### config.mk
export PLATFORM = ihp-sg13g2
export DESIGN_NAME = axi4_stream_sc_pkt_fifo_flat
export DESIGN_NICKNAME = d
export VERILOG_FILES = /design/src/rtl/axi4_stream_fifo_pkg.sv /design/src/rtl/axi4_stream_if.sv /design/src/rtl/axi4_stream_fifo_ram.sv /design/src/rtl/axi4_stream_sc_pkt_fifo.sv /design/src/flat_wrapper.sv
export SDC_FILE = /design/constraint.sdc
export NUM_CORES = 2
export LEC_CHECK = 0
export BUFFER_PORTS_ARGS = -buffer_cell sg13g2_buf_2
export CAP_MARGIN = 15
export CORE_ASPECT_RATIO = 0.8
export CORE_UTILIZATION = 62
export CTS_CLUSTER_SIZE = 6
export DETAILED_ROUTE_END_ITERATION = 10
export HOLD_SLACK_MARGIN = 0.15
export MAX_ROUTING_LAYER = Metal4
export PLACE_DENSITY = 0.9
export SLEW_MARGIN = 20
export SYNTH_ARGS = -nofsm -noshare
export SYNTH_HDL_FRONTEND = slang
export SYNTH_SLANG_ARGS = --single-unit
### constraint.sdc
create_clock -name clk_i -period 2.2 [get_ports clk_i]
set_input_delay 0.55 -clock clk_i [delete_from_list [all_inputs] [get_ports clk_i]]
set_output_delay 0.55 -clock clk_i [all_outputs]
set_load 0.005 [all_outputs]
### src/rtl/axi4_stream_fifo_pkg.sv
// Shared types and helpers for the single-clock AXI4-Stream FIFO family.
//   wr_state_t  : write-side FSM (pass beats / discard rest of an overflowed packet)
//   beat_width  : packed width of one stored beat
//                 (data, strb, keep, last, user, dest, id)
package axi4_stream_fifo_pkg;

  typedef enum logic [0:0] {
    WR_PASS = 1'b0,
    WR_DROP = 1'b1
  } wr_state_t;

  // Width of one beat as stored in RAM. The matching beat_t struct is declared
  // in each user module from its own parameters. This function keeps the RAM
  // width in one place.
  function automatic int beat_width(int data_w, int user_w, int dest_w, int id_w);
    return data_w + 2 * (data_w / 8) + 1 + user_w + dest_w + id_w;
  endfunction

endpackage

### src/rtl/axi4_stream_if.sv
// AXI4-Stream bundle.
//   master modport : drives tvalid/payload, samples tready
//   slave modport  : samples tvalid/payload, drives tready
interface axi4_stream_if #(
  parameter int DATA_WIDTH = 32,
  parameter int USER_WIDTH = 1,
  parameter int DEST_WIDTH = 1,
  parameter int ID_WIDTH   = 1
);
  logic                    tvalid;
  logic                    tready;
  logic [DATA_WIDTH-1:0]   tdata;
  logic [DATA_WIDTH/8-1:0] tstrb;
  logic [DATA_WIDTH/8-1:0] tkeep;
  logic                    tlast;
  logic [USER_WIDTH-1:0]   tuser;
  logic [DEST_WIDTH-1:0]   tdest;
  logic [ID_WIDTH-1:0]     tid;

  modport master (output tvalid, tdata, tstrb, tkeep, tlast, tuser, tdest, tid,
                  input  tready);
  modport slave  (input  tvalid, tdata, tstrb, tkeep, tlast, tuser, tdest, tid,
                  output tready);
endinterface

### src/rtl/axi4_stream_fifo_ram.sv
// Simple dual-port RAM with a registered read port.
//   clk          : clock
//   we/waddr/wdata : write port
//   re/raddr     : read request. rdata updates one clock later and holds
//                  while re=0.
module axi4_stream_fifo_ram
  import axi4_stream_fifo_pkg::*;
#(
  parameter  int WIDTH = 8,
  parameter  int DEPTH = 16,
  localparam int AW    = $clog2(DEPTH)
) (
  input  logic             clk,
  input  logic             we,
  input  logic [AW-1:0]    waddr,
  input  logic [WIDTH-1:0] wdata,
  input  logic             re,
  input  logic [AW-1:0]    raddr,
  output logic [WIDTH-1:0] rdata
);
  logic [WIDTH-1:0] mem [DEPTH];

  always_ff @(posedge clk) begin
    if (we) mem[waddr] <= wdata;
    if (re) rdata <= mem[raddr];
  end
endmodule

### src/rtl/axi4_stream_sc_pkt_fifo.sv
// Single-clock AXI4-Stream FIFO with optional store-and-forward packet mode.
//   clk_i, rst_i  : clock and synchronous active-high reset
//   used_words_o  : beats held, including uncommitted beats and the output stage
//   pkts_amount_o : complete (tlast-terminated) packets held
//   full_o/empty_o: used_words_o == WORDS_AMOUNT / == 0
//   drop_o        : one pulse per dropped beat (word mode) or per dropped packet
//   slave_if      : input stream
//   master_if     : output stream
module axi4_stream_sc_pkt_fifo
  import axi4_stream_fifo_pkg::*;
#(
  parameter  int WORDS_AMOUNT             = 64,
  parameter  bit PKT_MODE                 = 1,
  parameter  bit ALLOW_SLAVE_BACKPRESSURE = 1,
  parameter  int DATA_WIDTH               = 32,
  parameter  int DEST_WIDTH               = 1,
  parameter  int USER_WIDTH               = 1,
  parameter  int ID_WIDTH                 = 1,
  localparam int ADDR_WIDTH               = $clog2(WORDS_AMOUNT)
) (
  input  logic                clk_i,
  input  logic                rst_i,
  output logic [ADDR_WIDTH:0] used_words_o,
  output logic [ADDR_WIDTH:0] pkts_amount_o,
  output logic                full_o,
  output logic                empty_o,
  output logic                drop_o,
  axi4_stream_if.slave        slave_if,
  axi4_stream_if.master       master_if
);
  typedef struct packed {
    logic [DATA_WIDTH-1:0]   data;
    logic [DATA_WIDTH/8-1:0] strb;
    logic [DATA_WIDTH/8-1:0] keep;
    logic                    last;
    logic [USER_WIDTH-1:0]   user;
    logic [DEST_WIDTH-1:0]   dest;
    logic [ID_WIDTH-1:0]     id;
  } beat_t;

  localparam int BEAT_W = beat_width(DATA_WIDTH, USER_WIDTH, DEST_WIDTH, ID_WIDTH);

  wr_state_t           wr_state;
  logic [ADDR_WIDTH:0] wr_ptr, commit_ptr, rd_ptr, used, pkts, rb_words;
  logic                out_valid;
  logic                s_hs, store, ovf, rollback, big_pkt, rd_en, m_hs;
  beat_t               wr_beat, rd_beat;
  logic [BEAT_W-1:0]   rd_raw;

  // used never exceeds WORDS_AMOUNT, so its MSB alone flags full
  assign full_o        = used[ADDR_WIDTH];
  assign empty_o       = (used == '0);
  assign used_words_o  = used;
  assign pkts_amount_o = pkts;

  // Full with no complete packet held: the packet cannot fit, so accept and
  // discard the rest of it instead of stalling forever.
  assign big_pkt = PKT_MODE && (pkts == '0);

  assign slave_if.tready = !rst_i && (wr_state == WR_DROP || !ALLOW_SLAVE_BACKPRESSURE ||
                                      !full_o || big_pkt);

  assign s_hs     = slave_if.tvalid && slave_if.tready;
  assign store    = s_hs && (wr_state == WR_PASS) && !full_o;
  assign ovf      = s_hs && (wr_state == WR_PASS) && full_o;
  assign rollback = ovf && PKT_MODE;
  assign rb_words = rollback ? (wr_ptr - commit_ptr) : '0;

  assign drop_o = (ovf && (!PKT_MODE || slave_if.tlast)) ||
                  (s_hs && (wr_state == WR_DROP) && slave_if.tlast);

  assign wr_beat = '{data: slave_if.tdata, strb: slave_if.tstrb, keep: slave_if.tkeep,
                     last: slave_if.tlast, user: slave_if.tuser, dest: slave_if.tdest,
                     id: slave_if.tid};

  // The RAM read register is the output stage. A new read is issued only
  // when that stage is empty or being drained, so the payload holds under
  // backpressure. Reading ahead on every handshake gives one beat per clock.
  assign m_hs  = out_valid && master_if.tready;
  assign rd_en = (rd_ptr != commit_ptr) && (!out_valid || master_if.tready);

  axi4_stream_fifo_ram #(.WIDTH(BEAT_W), .DEPTH(WORDS_AMOUNT)) u_ram (
    .clk   (clk_i),
    .we    (store),
    .waddr (wr_ptr[ADDR_WIDTH-1:0]),
    .wdata (wr_beat),
    .re    (rd_en),
    .raddr (rd_ptr[ADDR_WIDTH-1:0]),
    .rdata (rd_raw)
  );

  assign rd_beat          = rd_raw;
  assign master_if.tvalid = out_valid;
  assign master_if.tdata  = rd_beat.data;
  assign master_if.tstrb  = rd_beat.strb;
  assign master_if.tkeep  = rd_beat.keep;
  assign master_if.tlast  = rd_beat.last;
  assign master_if.tuser  = rd_beat.user;
  assign master_if.tdest  = rd_beat.dest;
  assign master_if.tid    = rd_beat.id;

  always_ff @(posedge clk_i) begin
    if (rst_i) begin
      wr_state   <= WR_PASS;
      wr_ptr     <= '0;
      commit_ptr <= '0;
      rd_ptr     <= '0;
      used       <= '0;
      pkts       <= '0;
      out_valid  <= 1'b0;
    end else begin
      if (store) begin
        wr_ptr <= wr_ptr + 1'b1;
        // The read side only ever sees commit_ptr. Packet mode publishes a
        // whole packet at its tlast.
        if (!PKT_MODE || slave_if.tlast) commit_ptr <= wr_ptr + 1'b1;
      end else if (rollback) begin
        wr_ptr <= commit_ptr;
      end

      if (rd_en) rd_ptr <= rd_ptr + 1'b1;

      if (rd_en)     out_valid <= 1'b1;
      else if (m_hs) out_valid <= 1'b0;

      used <= used + {{ADDR_WIDTH{1'b0}}, store} - {{ADDR_WIDTH{1'b0}}, m_hs} - rb_words;
      pkts <= pkts + {{ADDR_WIDTH{1'b0}}, store && slave_if.tlast}
                   - {{ADDR_WIDTH{1'b0}}, m_hs && rd_beat.last};

      case (wr_state)
        WR_PASS: if (rollback && !slave_if.tlast) wr_state <= WR_DROP;
        WR_DROP: if (s_hs && slave_if.tlast)      wr_state <= WR_PASS;
        default:                                  wr_state <= WR_PASS;
      endcase
    end
  end
endmodule

### src/flat_wrapper.sv
// flat-port wrapper written by rule: the top's interface ports become plain ports
module axi4_stream_sc_pkt_fifo_flat import axi4_stream_fifo_pkg::*;
#(
  parameter  int WORDS_AMOUNT             = 64,
  parameter  bit PKT_MODE                 = 1,
  parameter  bit ALLOW_SLAVE_BACKPRESSURE = 1,
  parameter  int DATA_WIDTH               = 32,
  parameter  int DEST_WIDTH               = 1,
  parameter  int USER_WIDTH               = 1,
  parameter  int ID_WIDTH                 = 1,
  localparam int ADDR_WIDTH               = $clog2(WORDS_AMOUNT)
)
  (clk_i, rst_i, used_words_o, pkts_amount_o, full_o, empty_o, drop_o, slave_if_tvalid, slave_if_tdata, slave_if_tstrb, slave_if_tkeep, slave_if_tlast, slave_if_tuser, slave_if_tdest, slave_if_tid, slave_if_tready, master_if_tvalid, master_if_tdata, master_if_tstrb, master_if_tkeep, master_if_tlast, master_if_tuser, master_if_tdest, master_if_tid, master_if_tready);
  axi4_stream_if #(.DATA_WIDTH(DATA_WIDTH), .USER_WIDTH(USER_WIDTH), .DEST_WIDTH(DEST_WIDTH), .ID_WIDTH(ID_WIDTH)) slave_if_i ();
  axi4_stream_if #(.DATA_WIDTH(DATA_WIDTH), .USER_WIDTH(USER_WIDTH), .DEST_WIDTH(DEST_WIDTH), .ID_WIDTH(ID_WIDTH)) master_if_i ();
  input  logic clk_i;
  input  logic rst_i;
  output logic [ADDR_WIDTH:0] used_words_o;
  output logic [ADDR_WIDTH:0] pkts_amount_o;
  output logic full_o;
  output logic empty_o;
  output logic drop_o;
  input wire logic [$bits(slave_if_i.tvalid)-1:0] slave_if_tvalid;
  input wire logic [$bits(slave_if_i.tdata)-1:0] slave_if_tdata;
  input wire logic [$bits(slave_if_i.tstrb)-1:0] slave_if_tstrb;
  input wire logic [$bits(slave_if_i.tkeep)-1:0] slave_if_tkeep;
  input wire logic [$bits(slave_if_i.tlast)-1:0] slave_if_tlast;
  input wire logic [$bits(slave_if_i.tuser)-1:0] slave_if_tuser;
  input wire logic [$bits(slave_if_i.tdest)-1:0] slave_if_tdest;
  input wire logic [$bits(slave_if_i.tid)-1:0] slave_if_tid;
  output wire logic [$bits(slave_if_i.tready)-1:0] slave_if_tready;
  output wire logic [$bits(master_if_i.tvalid)-1:0] master_if_tvalid;
  output wire logic [$bits(master_if_i.tdata)-1:0] master_if_tdata;
  output wire logic [$bits(master_if_i.tstrb)-1:0] master_if_tstrb;
  output wire logic [$bits(master_if_i.tkeep)-1:0] master_if_tkeep;
  output wire logic [$bits(master_if_i.tlast)-1:0] master_if_tlast;
  output wire logic [$bits(master_if_i.tuser)-1:0] master_if_tuser;
  output wire logic [$bits(master_if_i.tdest)-1:0] master_if_tdest;
  output wire logic [$bits(master_if_i.tid)-1:0] master_if_tid;
  input wire logic [$bits(master_if_i.tready)-1:0] master_if_tready;
  assign slave_if_i.tvalid = slave_if_tvalid;
  assign slave_if_i.tdata = slave_if_tdata;
  assign slave_if_i.tstrb = slave_if_tstrb;
  assign slave_if_i.tkeep = slave_if_tkeep;
  assign slave_if_i.tlast = slave_if_tlast;
  assign slave_if_i.tuser = slave_if_tuser;
  assign slave_if_i.tdest = slave_if_tdest;
  assign slave_if_i.tid = slave_if_tid;
  assign slave_if_tready = slave_if_i.tready;
  assign master_if_tvalid = master_if_i.tvalid;
  assign master_if_tdata = master_if_i.tdata;
  assign master_if_tstrb = master_if_i.tstrb;
  assign master_if_tkeep = master_if_i.tkeep;
  assign master_if_tlast = master_if_i.tlast;
  assign master_if_tuser = master_if_i.tuser;
  assign master_if_tdest = master_if_i.tdest;
  assign master_if_tid = master_if_i.tid;
  assign master_if_i.tready = master_if_tready;
  axi4_stream_sc_pkt_fifo #(.WORDS_AMOUNT(WORDS_AMOUNT), .PKT_MODE(PKT_MODE), .ALLOW_SLAVE_BACKPRESSURE(ALLOW_SLAVE_BACKPRESSURE), .DATA_WIDTH(DATA_WIDTH), .DEST_WIDTH(DEST_WIDTH), .USER_WIDTH(USER_WIDTH), .ID_WIDTH(ID_WIDTH)) u_core (.clk_i(clk_i), .rst_i(rst_i), .used_words_o(used_words_o), .pkts_amount_o(pkts_amount_o), .full_o(full_o), .empty_o(empty_o), .drop_o(drop_o), .slave_if(slave_if_i), .master_if(master_if_i));
endmodule
# ---- Word level (Yosys, flattened, before mapping)
# Memory sizes are Yosys's and may differ from the RTL's. A register that Yosys moved wholly into a read port is not among the register bits.
# Index checks and enable logic that the tools add are counted.
dict set report word_totals {
  inputBits 48
  ramBits 2816
  out_inout_bits 63
  elab_cells 55
  mem_count 1
  regBits 37
}
# name depth word_bits rd rd_clocked_by_memory_dff wr line_no
set mem_list {}
lappend mem_list {u_core.u_ram.mem 64 44 1 1 1 axi4_stream_fifo_ram.sv:21} ;# logic [WIDTH-1:0] mem [DEPTH];
dict set report classes {
  reduce_logical 27
  eq_ne 1
  add_sub_neg 8
  bitwise_logic 1
  n_mux 10
}
# operator count
set ops {}
lappend ops {{two-way mux 7 bit} 3}
lappend ops {{adder 7 x 1 -> 7 bit} 2}
lappend ops {{adder 7 x 1 -> 7 bit (second input constant)} 2}
lappend ops {{logical AND 1 bit} 14}
lappend ops {{logical NOT 7 bit} 2}
lappend ops {{subtractor 7 x 1 -> 7 bit} 2}
lappend ops {{subtractor 7 bit} 2}
lappend ops {{!= test 7 bit} 1}
lappend ops {{two-way mux 1 bit} 6}
lappend ops {{logical NOT 1 bit} 4}
lappend ops {{logical OR 1 bit} 4}
lappend ops {{nonzero test 2 bit} 2}
lappend ops {{one-hot mux 1 bit (2 select lines)} 1}
lappend ops {{AND reduction 2 bit} 1}
lappend ops {{NOT 1 bit} 1}

# ---- Logic depth before layout (Yosys ltp)
dict set report depth {
  word_depth 10
  ltp_mapped 13
  ltp_nobuf 9
}

# ---- Modules after synthesis
# From an unflattened synthesis, not the netlist that was laid out.
dict set report hier_totals {
  hier_cells 8812
  area_unflattened_um2 253056.4
}
# module area_per_inst_um2 seq_area_each_um2 instances cells_per_inst
set modules_own_cells {}
lappend modules_own_cells {axi4_stream_fifo_ram 247488.4 140108.0 1 8399}
lappend modules_own_cells {axi4_stream_sc_pkt_fifo 5568.0 1812.6 1 413}

# ---- Worst setup path before layout
# No wires, ideal clock.
dict set report synth_timing {
  kind {input port to flip-flop}
  from {input rst_i}
  to {register u_core.used[6], in the netlist u_core.used_words_o[6]}
  arrival_time_ps 1854
  slack_ps 225
  required_ps 2078
  path_buffers 3
  stages 12
  setup_ps 122
  path_cell_list {buf_8 > nor2_1 > nand3_1 > buf_4 > or2_1 > buf_8 > or4_1 > a21o_1 > and2_1 > xnor2_1 > o21ai_1 > mux2_1}
}
dict set report synth_via {
  elab_chain_cells 8
  elab_cells_between_ends 10
  cone_classes {add/sub: 3; mux: 1; reduce/logical: 6}
}
# element line_no
set synth_rtl {}
lappend synth_rtl {{start, declared} flat_wrapper.sv:17} ;# input logic rst_i;
lappend synth_rtl {{logical NOT 1 bit} axi4_stream_sc_pkt_fifo.sv:60} ;# assign slave_if.tready = !rst_i && (wr_state == WR_DROP || !ALLOW_SLAVE_BACKPRESSURE ||
lappend synth_rtl {{logical AND 1 bit} axi4_stream_sc_pkt_fifo.sv:60}
lappend synth_rtl {{logical AND 1 bit} axi4_stream_sc_pkt_fifo.sv:63} ;# assign s_hs = slave_if.tvalid && slave_if.tready;
lappend synth_rtl {{logical AND 1 bit} {axi4_stream_sc_pkt_fifo.sv:64, axi4_stream_sc_pkt_fifo.sv:65}}
lappend synth_rtl {{logical AND 1 bit} axi4_stream_sc_pkt_fifo.sv:64} ;# assign store = s_hs && (wr_state == WR_PASS) && !full_o;
lappend synth_rtl {{adder 7 x 1 -> 7 bit} axi4_stream_sc_pkt_fifo.sv:126} ;# used <= used + {{ADDR_WIDTH{1'b0}}, store} - {{ADDR_WIDTH{1'b0}}, m_hs} - rb_words;
lappend synth_rtl {{subtractor 7 x 1 -> 7 bit} axi4_stream_sc_pkt_fifo.sv:126}
lappend synth_rtl {{subtractor 7 bit} axi4_stream_sc_pkt_fifo.sv:126}
lappend synth_rtl {{end signal, assigned} axi4_stream_sc_pkt_fifo.sv:126}
lappend synth_rtl {{end, declared} axi4_stream_sc_pkt_fifo.sv:44} ;# logic [ADDR_WIDTH:0] wr_ptr, commit_ptr, rd_ptr, used, pkts, rb_words;
# Several ways; a longest one is shown, not always the timed one.
# A chain may end at the register's enable or synchronous reset.

# ---- Worst setup path in the final report
dict set report layout_timing {
  from {register u_core.wr_ptr[0]}
  to {memory u_core.u_ram.mem[53][25] (netlist bit)}
}
# element line_no
set layout_rtl {}
lappend layout_rtl {{start, declared} axi4_stream_sc_pkt_fifo.sv:44}
lappend layout_rtl {{start signal, assigned} axi4_stream_sc_pkt_fifo.sv:113} ;# wr_ptr <= wr_ptr + 1'b1;
lappend layout_rtl {{start signal, assigned} axi4_stream_sc_pkt_fifo.sv:118} ;# wr_ptr <= commit_ptr;
lappend layout_rtl {{end, declared} axi4_stream_fifo_ram.sv:21}
# No word-level cell before the write port.

==> impl_metrics.json <==
{
  "netlist.area_leader.share": 0.589,
  "max_cap_violations": 0,
  "power.ir.vdd_worst_mv": 27.5,
  "fanout_violations": 1,
  "post_synth_inst_count": 8076,
  "ys_seq_area_frac": 0.589,
  "finalPower_mw": 161,
  "number_of_inserted_filler_cells_in_the_final_layout": 10300,
  "synth_largest_area_cell": "dfrbpq_1",
  "hold_class": "flip-flop to flip-flop",
  "minimum_period_implied_by_the_final_worst_setup_slack_ps": 2280,
  "dpl_worst_slack_ps": -65.2,
  "clk_path_buf_depth": 4,
  "dieWidth_um": 732,
  "fin_util": 0.790,
  "critical_path.slowest_cell": "buf_1",
  "r2r_cells": 8,
  "finalMaxSlewViolations": 0,
  "timing.rr.end": "u_core.u_ram.mem[53][25]",
  "cts-root-buf": "buf_16",
  "max_clock_freq_ghz": 0.439,
  "syn_warnings": 1,
  "placement.io_buffers": 110,
  "tns_ps": -652,
  "violated_checks": "fanout limit, setup timing",
  "clk_pin_slew_worst_paths_ps": 30,
  "post-synth-top-count-cell": "dfrbpq_1",
  "drt_drc_violations_left": 0,
  "first_global_vias": 95300,
  "timing.max_slew.rel_slack": 0.781,
  "final-hold-violation-count": 0,
  "grt.overflow.total": 0,
  "crit_path_start": "u_core.wr_ptr[0]",
  "run_status": "finished with violations",
  "routabilityCongestion": 0.596,
  "worstPathMaxFanout": 8,
  "dr_total_vias": 102000,
  "crit_type": "flip-flop to flip-flop",
  "final_layout_size_suffix_gt1_frac": 0.128,
  "p_r_area_growth_vs_syn_pct": 26.8,
  "tritoncts": "built",
  "finalClockSkew_ps": 19.5,
  "tapCellCount": 0,
  "worstSetupPathDepth": 8,
  "place_hpwl_mm": 396,
  "top_delay_family_on_crit_path": "buffers and inverters",
  "dieArea_um2": 434000,
  "rsz_0062_raised_after_global_routing": "yes",
  "synth.lib_cells_used.distinct": 37,
  "synth.top_cells.by_area": "dfrbpq_1 (59%), mux2_1 (22%), mux4_1 (14%), buf_1 (1.7%), buf_2 (1.4%)",
  "cp_data_arrival_time_ps": 2640,
  "setup.worst_path.end_class": "flip-flop",
  "ctsHtreeMaxLevel": 7,
  "postSynth.topFlopCell": "dfrbpq_1",
  "insertion_delay_ps": 510,
  "critical_path.endpoint": "u_core.u_ram.mem[53][25]",
  "cts_inserted_buffers": 628,
  "max_stage_delay_ps": 360,
  "global_route.usage.total": 0.279,
  "yosys_register_bits": 2897,
  "detail_route.wirelength_mm": 766,
  "worstPathBufferInverterCount": 4,
  "detail_route.wl_per_cell_um": 62.1,
  "cp-start-kind": "flip-flop",
  "pin_count": 111,
  "critPathRequiredTime_ps": 2560,
  "regToRegStartpoint": "u_core.wr_ptr[0]",
  "setup_viol": 22,
  "setup.reg_to_reg.worst_slack_ps": -80,
  "transition_time_at_the_pin_with_the_least_slew_margin_ps": 549,
  "grt_max_degree": 17,
  "syn-mean-instance-area_um2": 29.8,
  "post_synth_instance_area_um2": 241000,
  "final_critical_path_setup_slack_ps": -79.7,
  "critical_path_cell_by_cell": "buf_1 -> nand2b_1 -> nor2_1 -> buf_1 -> nand2_1 -> buf_4 -> buf_4 -> mux2_1",
  "detail_route.vias_per_cell": 8.29,
  "die_h_um": 593,
  "first_pass_grt_wire_length_mm": 984,
  "final_nets": 12300,
  "clock-sinks": 2897,
  "number_of_detailed_routing_iterations_run_before_antenna_repair": 5,
  "antenna_left": 0,
  "floorplan.core_area_um2": 387000,
  "num_rows": 147,
  "antenna_found_initial": 8,
  "initial_core_util": 0.623,
  "p_per_area_nw_per_um2": 528,
  "initialDrtViolationCount": 13700,
  "post-route-period-util": 1.04,
  "post_synth_most_frequent_cells": "dfrbpq_1 (2897), mux2_1 (2874), mux4_1 (917), buf_1 (556), buf_2 (381)",
  "power.leakage_nw": 8290
}
==> cells by family (layout without fill, tap and decap cells) <==
kind of cell,after synthesis,after routing,share of synthesized area
XOR/XNOR,46,46,0.00277
flip-flops,2897,2897,0.589
buffers and inverters,991,2342,0.0342
multiplexers,3791,3791,0.361
other,1,2904,0.0000301
AND/OR/NAND/NOR,272,272,0.00971
AO/OA/AOI/OAI,78,78,0.00325
==> metal layers <==
layer	GRT usage	up-vias	wire length, µm
Metal5	-	-	0
Metal4	0.0388	0	116000
Metal3	0.290	10700	296000
Metal2	0.507	52600	355000
Metal1	-	39000	-
==> per-stage QoR <==
| stage | cell area, µm² | hold WS (ps) | std cells |
|---|---|---|---|
| after global placement | 276000 | 308 | 11700 |
| after global routing | 306000 | 157 | 12300 |
| after detailed placement | 276000 | 309 | 11700 |
| after floorplan | 262000 | 299 | 11000 |
| final | 306000 | 315 | 12300 |
| after CTS | 306000 | 158 | 12300 |
==> flip-flops by register name, summed over array words and instances, names as in the netlist <==
name and cells:
u_core.u_ram.mem 2816, u_core.u_ram.rdata 44, u_core.commit_ptr 7, u_core.pkts_amount_o 7, u_core.rd_ptr 7, u_core.used_words_o 7
u_core.wr_ptr 7, u_core.master_if.tvalid 1, u_core.wr_state 1
==> repair_timing <==
item / CTS / global route
endpoints found under the setup margin: 17 / 256
hold buffers: 2 / 1
pin swaps: 2 / 4
resized for setup: 5 / 7
setup buffers: 2 / 4
hold endpoints to repair: 2 / 1
==> layout make-up <==
type / instances / area (µm²) / share of cell area
Antenna cell: 7 / 38.1 / 0.000125
Clock buffer: 657 / 29800 / 0.0975
Clock inverter: 1 / 5.44 / 0.0000178
Inverter: 16 / 88.9 / 0.000291
Multi-Input combinational cell: 4187 / 90900 / 0.297
Sequential cell: 2897 / 142000 / 0.464
Tie cell: 2897 / 21000 / 0.0688
Timing Repair Buffer: 1668 / 21900 / 0.0715
==> cell usage in the layout, fill, tap and decap left out, drive strengths merged, types with 3 or more instances in the layout <==
cell type / n
a21oi: 30
a221oi: 6
and2: 16
a21o: 5
buf: 2322
nand3b: 6
or4: 3
antennanp: 7
nor4: 13
o21ai: 26
and4: 4
dlygate4sd3: 3
inv: 17
tiehi: 2897
a22oi: 11
nand3: 8
nand4: 4
nor2: 71
mux2: 2874
nand2b: 12
dfrbpq: 2897
xnor2: 32
and3: 5
nand2: 91
mux4: 917
nor3: 20
xor2: 14
nor2b: 17
==> report_power, final <==
| group | switching, mW | internal (mW) | total [mW] |
|---|---|---|---|
| clock | 21.6 | 43.4 | 65.0 |
| sequential | 0.877 | 73.6 | 74.5 |
| combinational | 8.94 | 12.9 | 21.8 |
==> how the worst min path moves through the flow <==
| stage | cells past startpoint | start | to |
|---|---|---|---|
| after global placement | 1 | u_core.u_ram.mem[45][8] | u_core.u_ram.mem[45][8] |
| final | 1 | u_core.u_ram.mem[48][35] | u_core.u_ram.mem[48][35] |
| after global routing | 2 | slave_if_tdata[30] | u_core.u_ram.mem[6][42] |
| after floorplan | 1 | u_core.u_ram.mem[60][23] | u_core.u_ram.mem[60][23] |
| after CTS | 3 | master_if_tready | u_core.master_if.tvalid |
| after detailed placement | 1 | u_core.u_ram.mem[20][25] | u_core.u_ram.mem[20][25] |
Power figures use the tool's default switching activity.
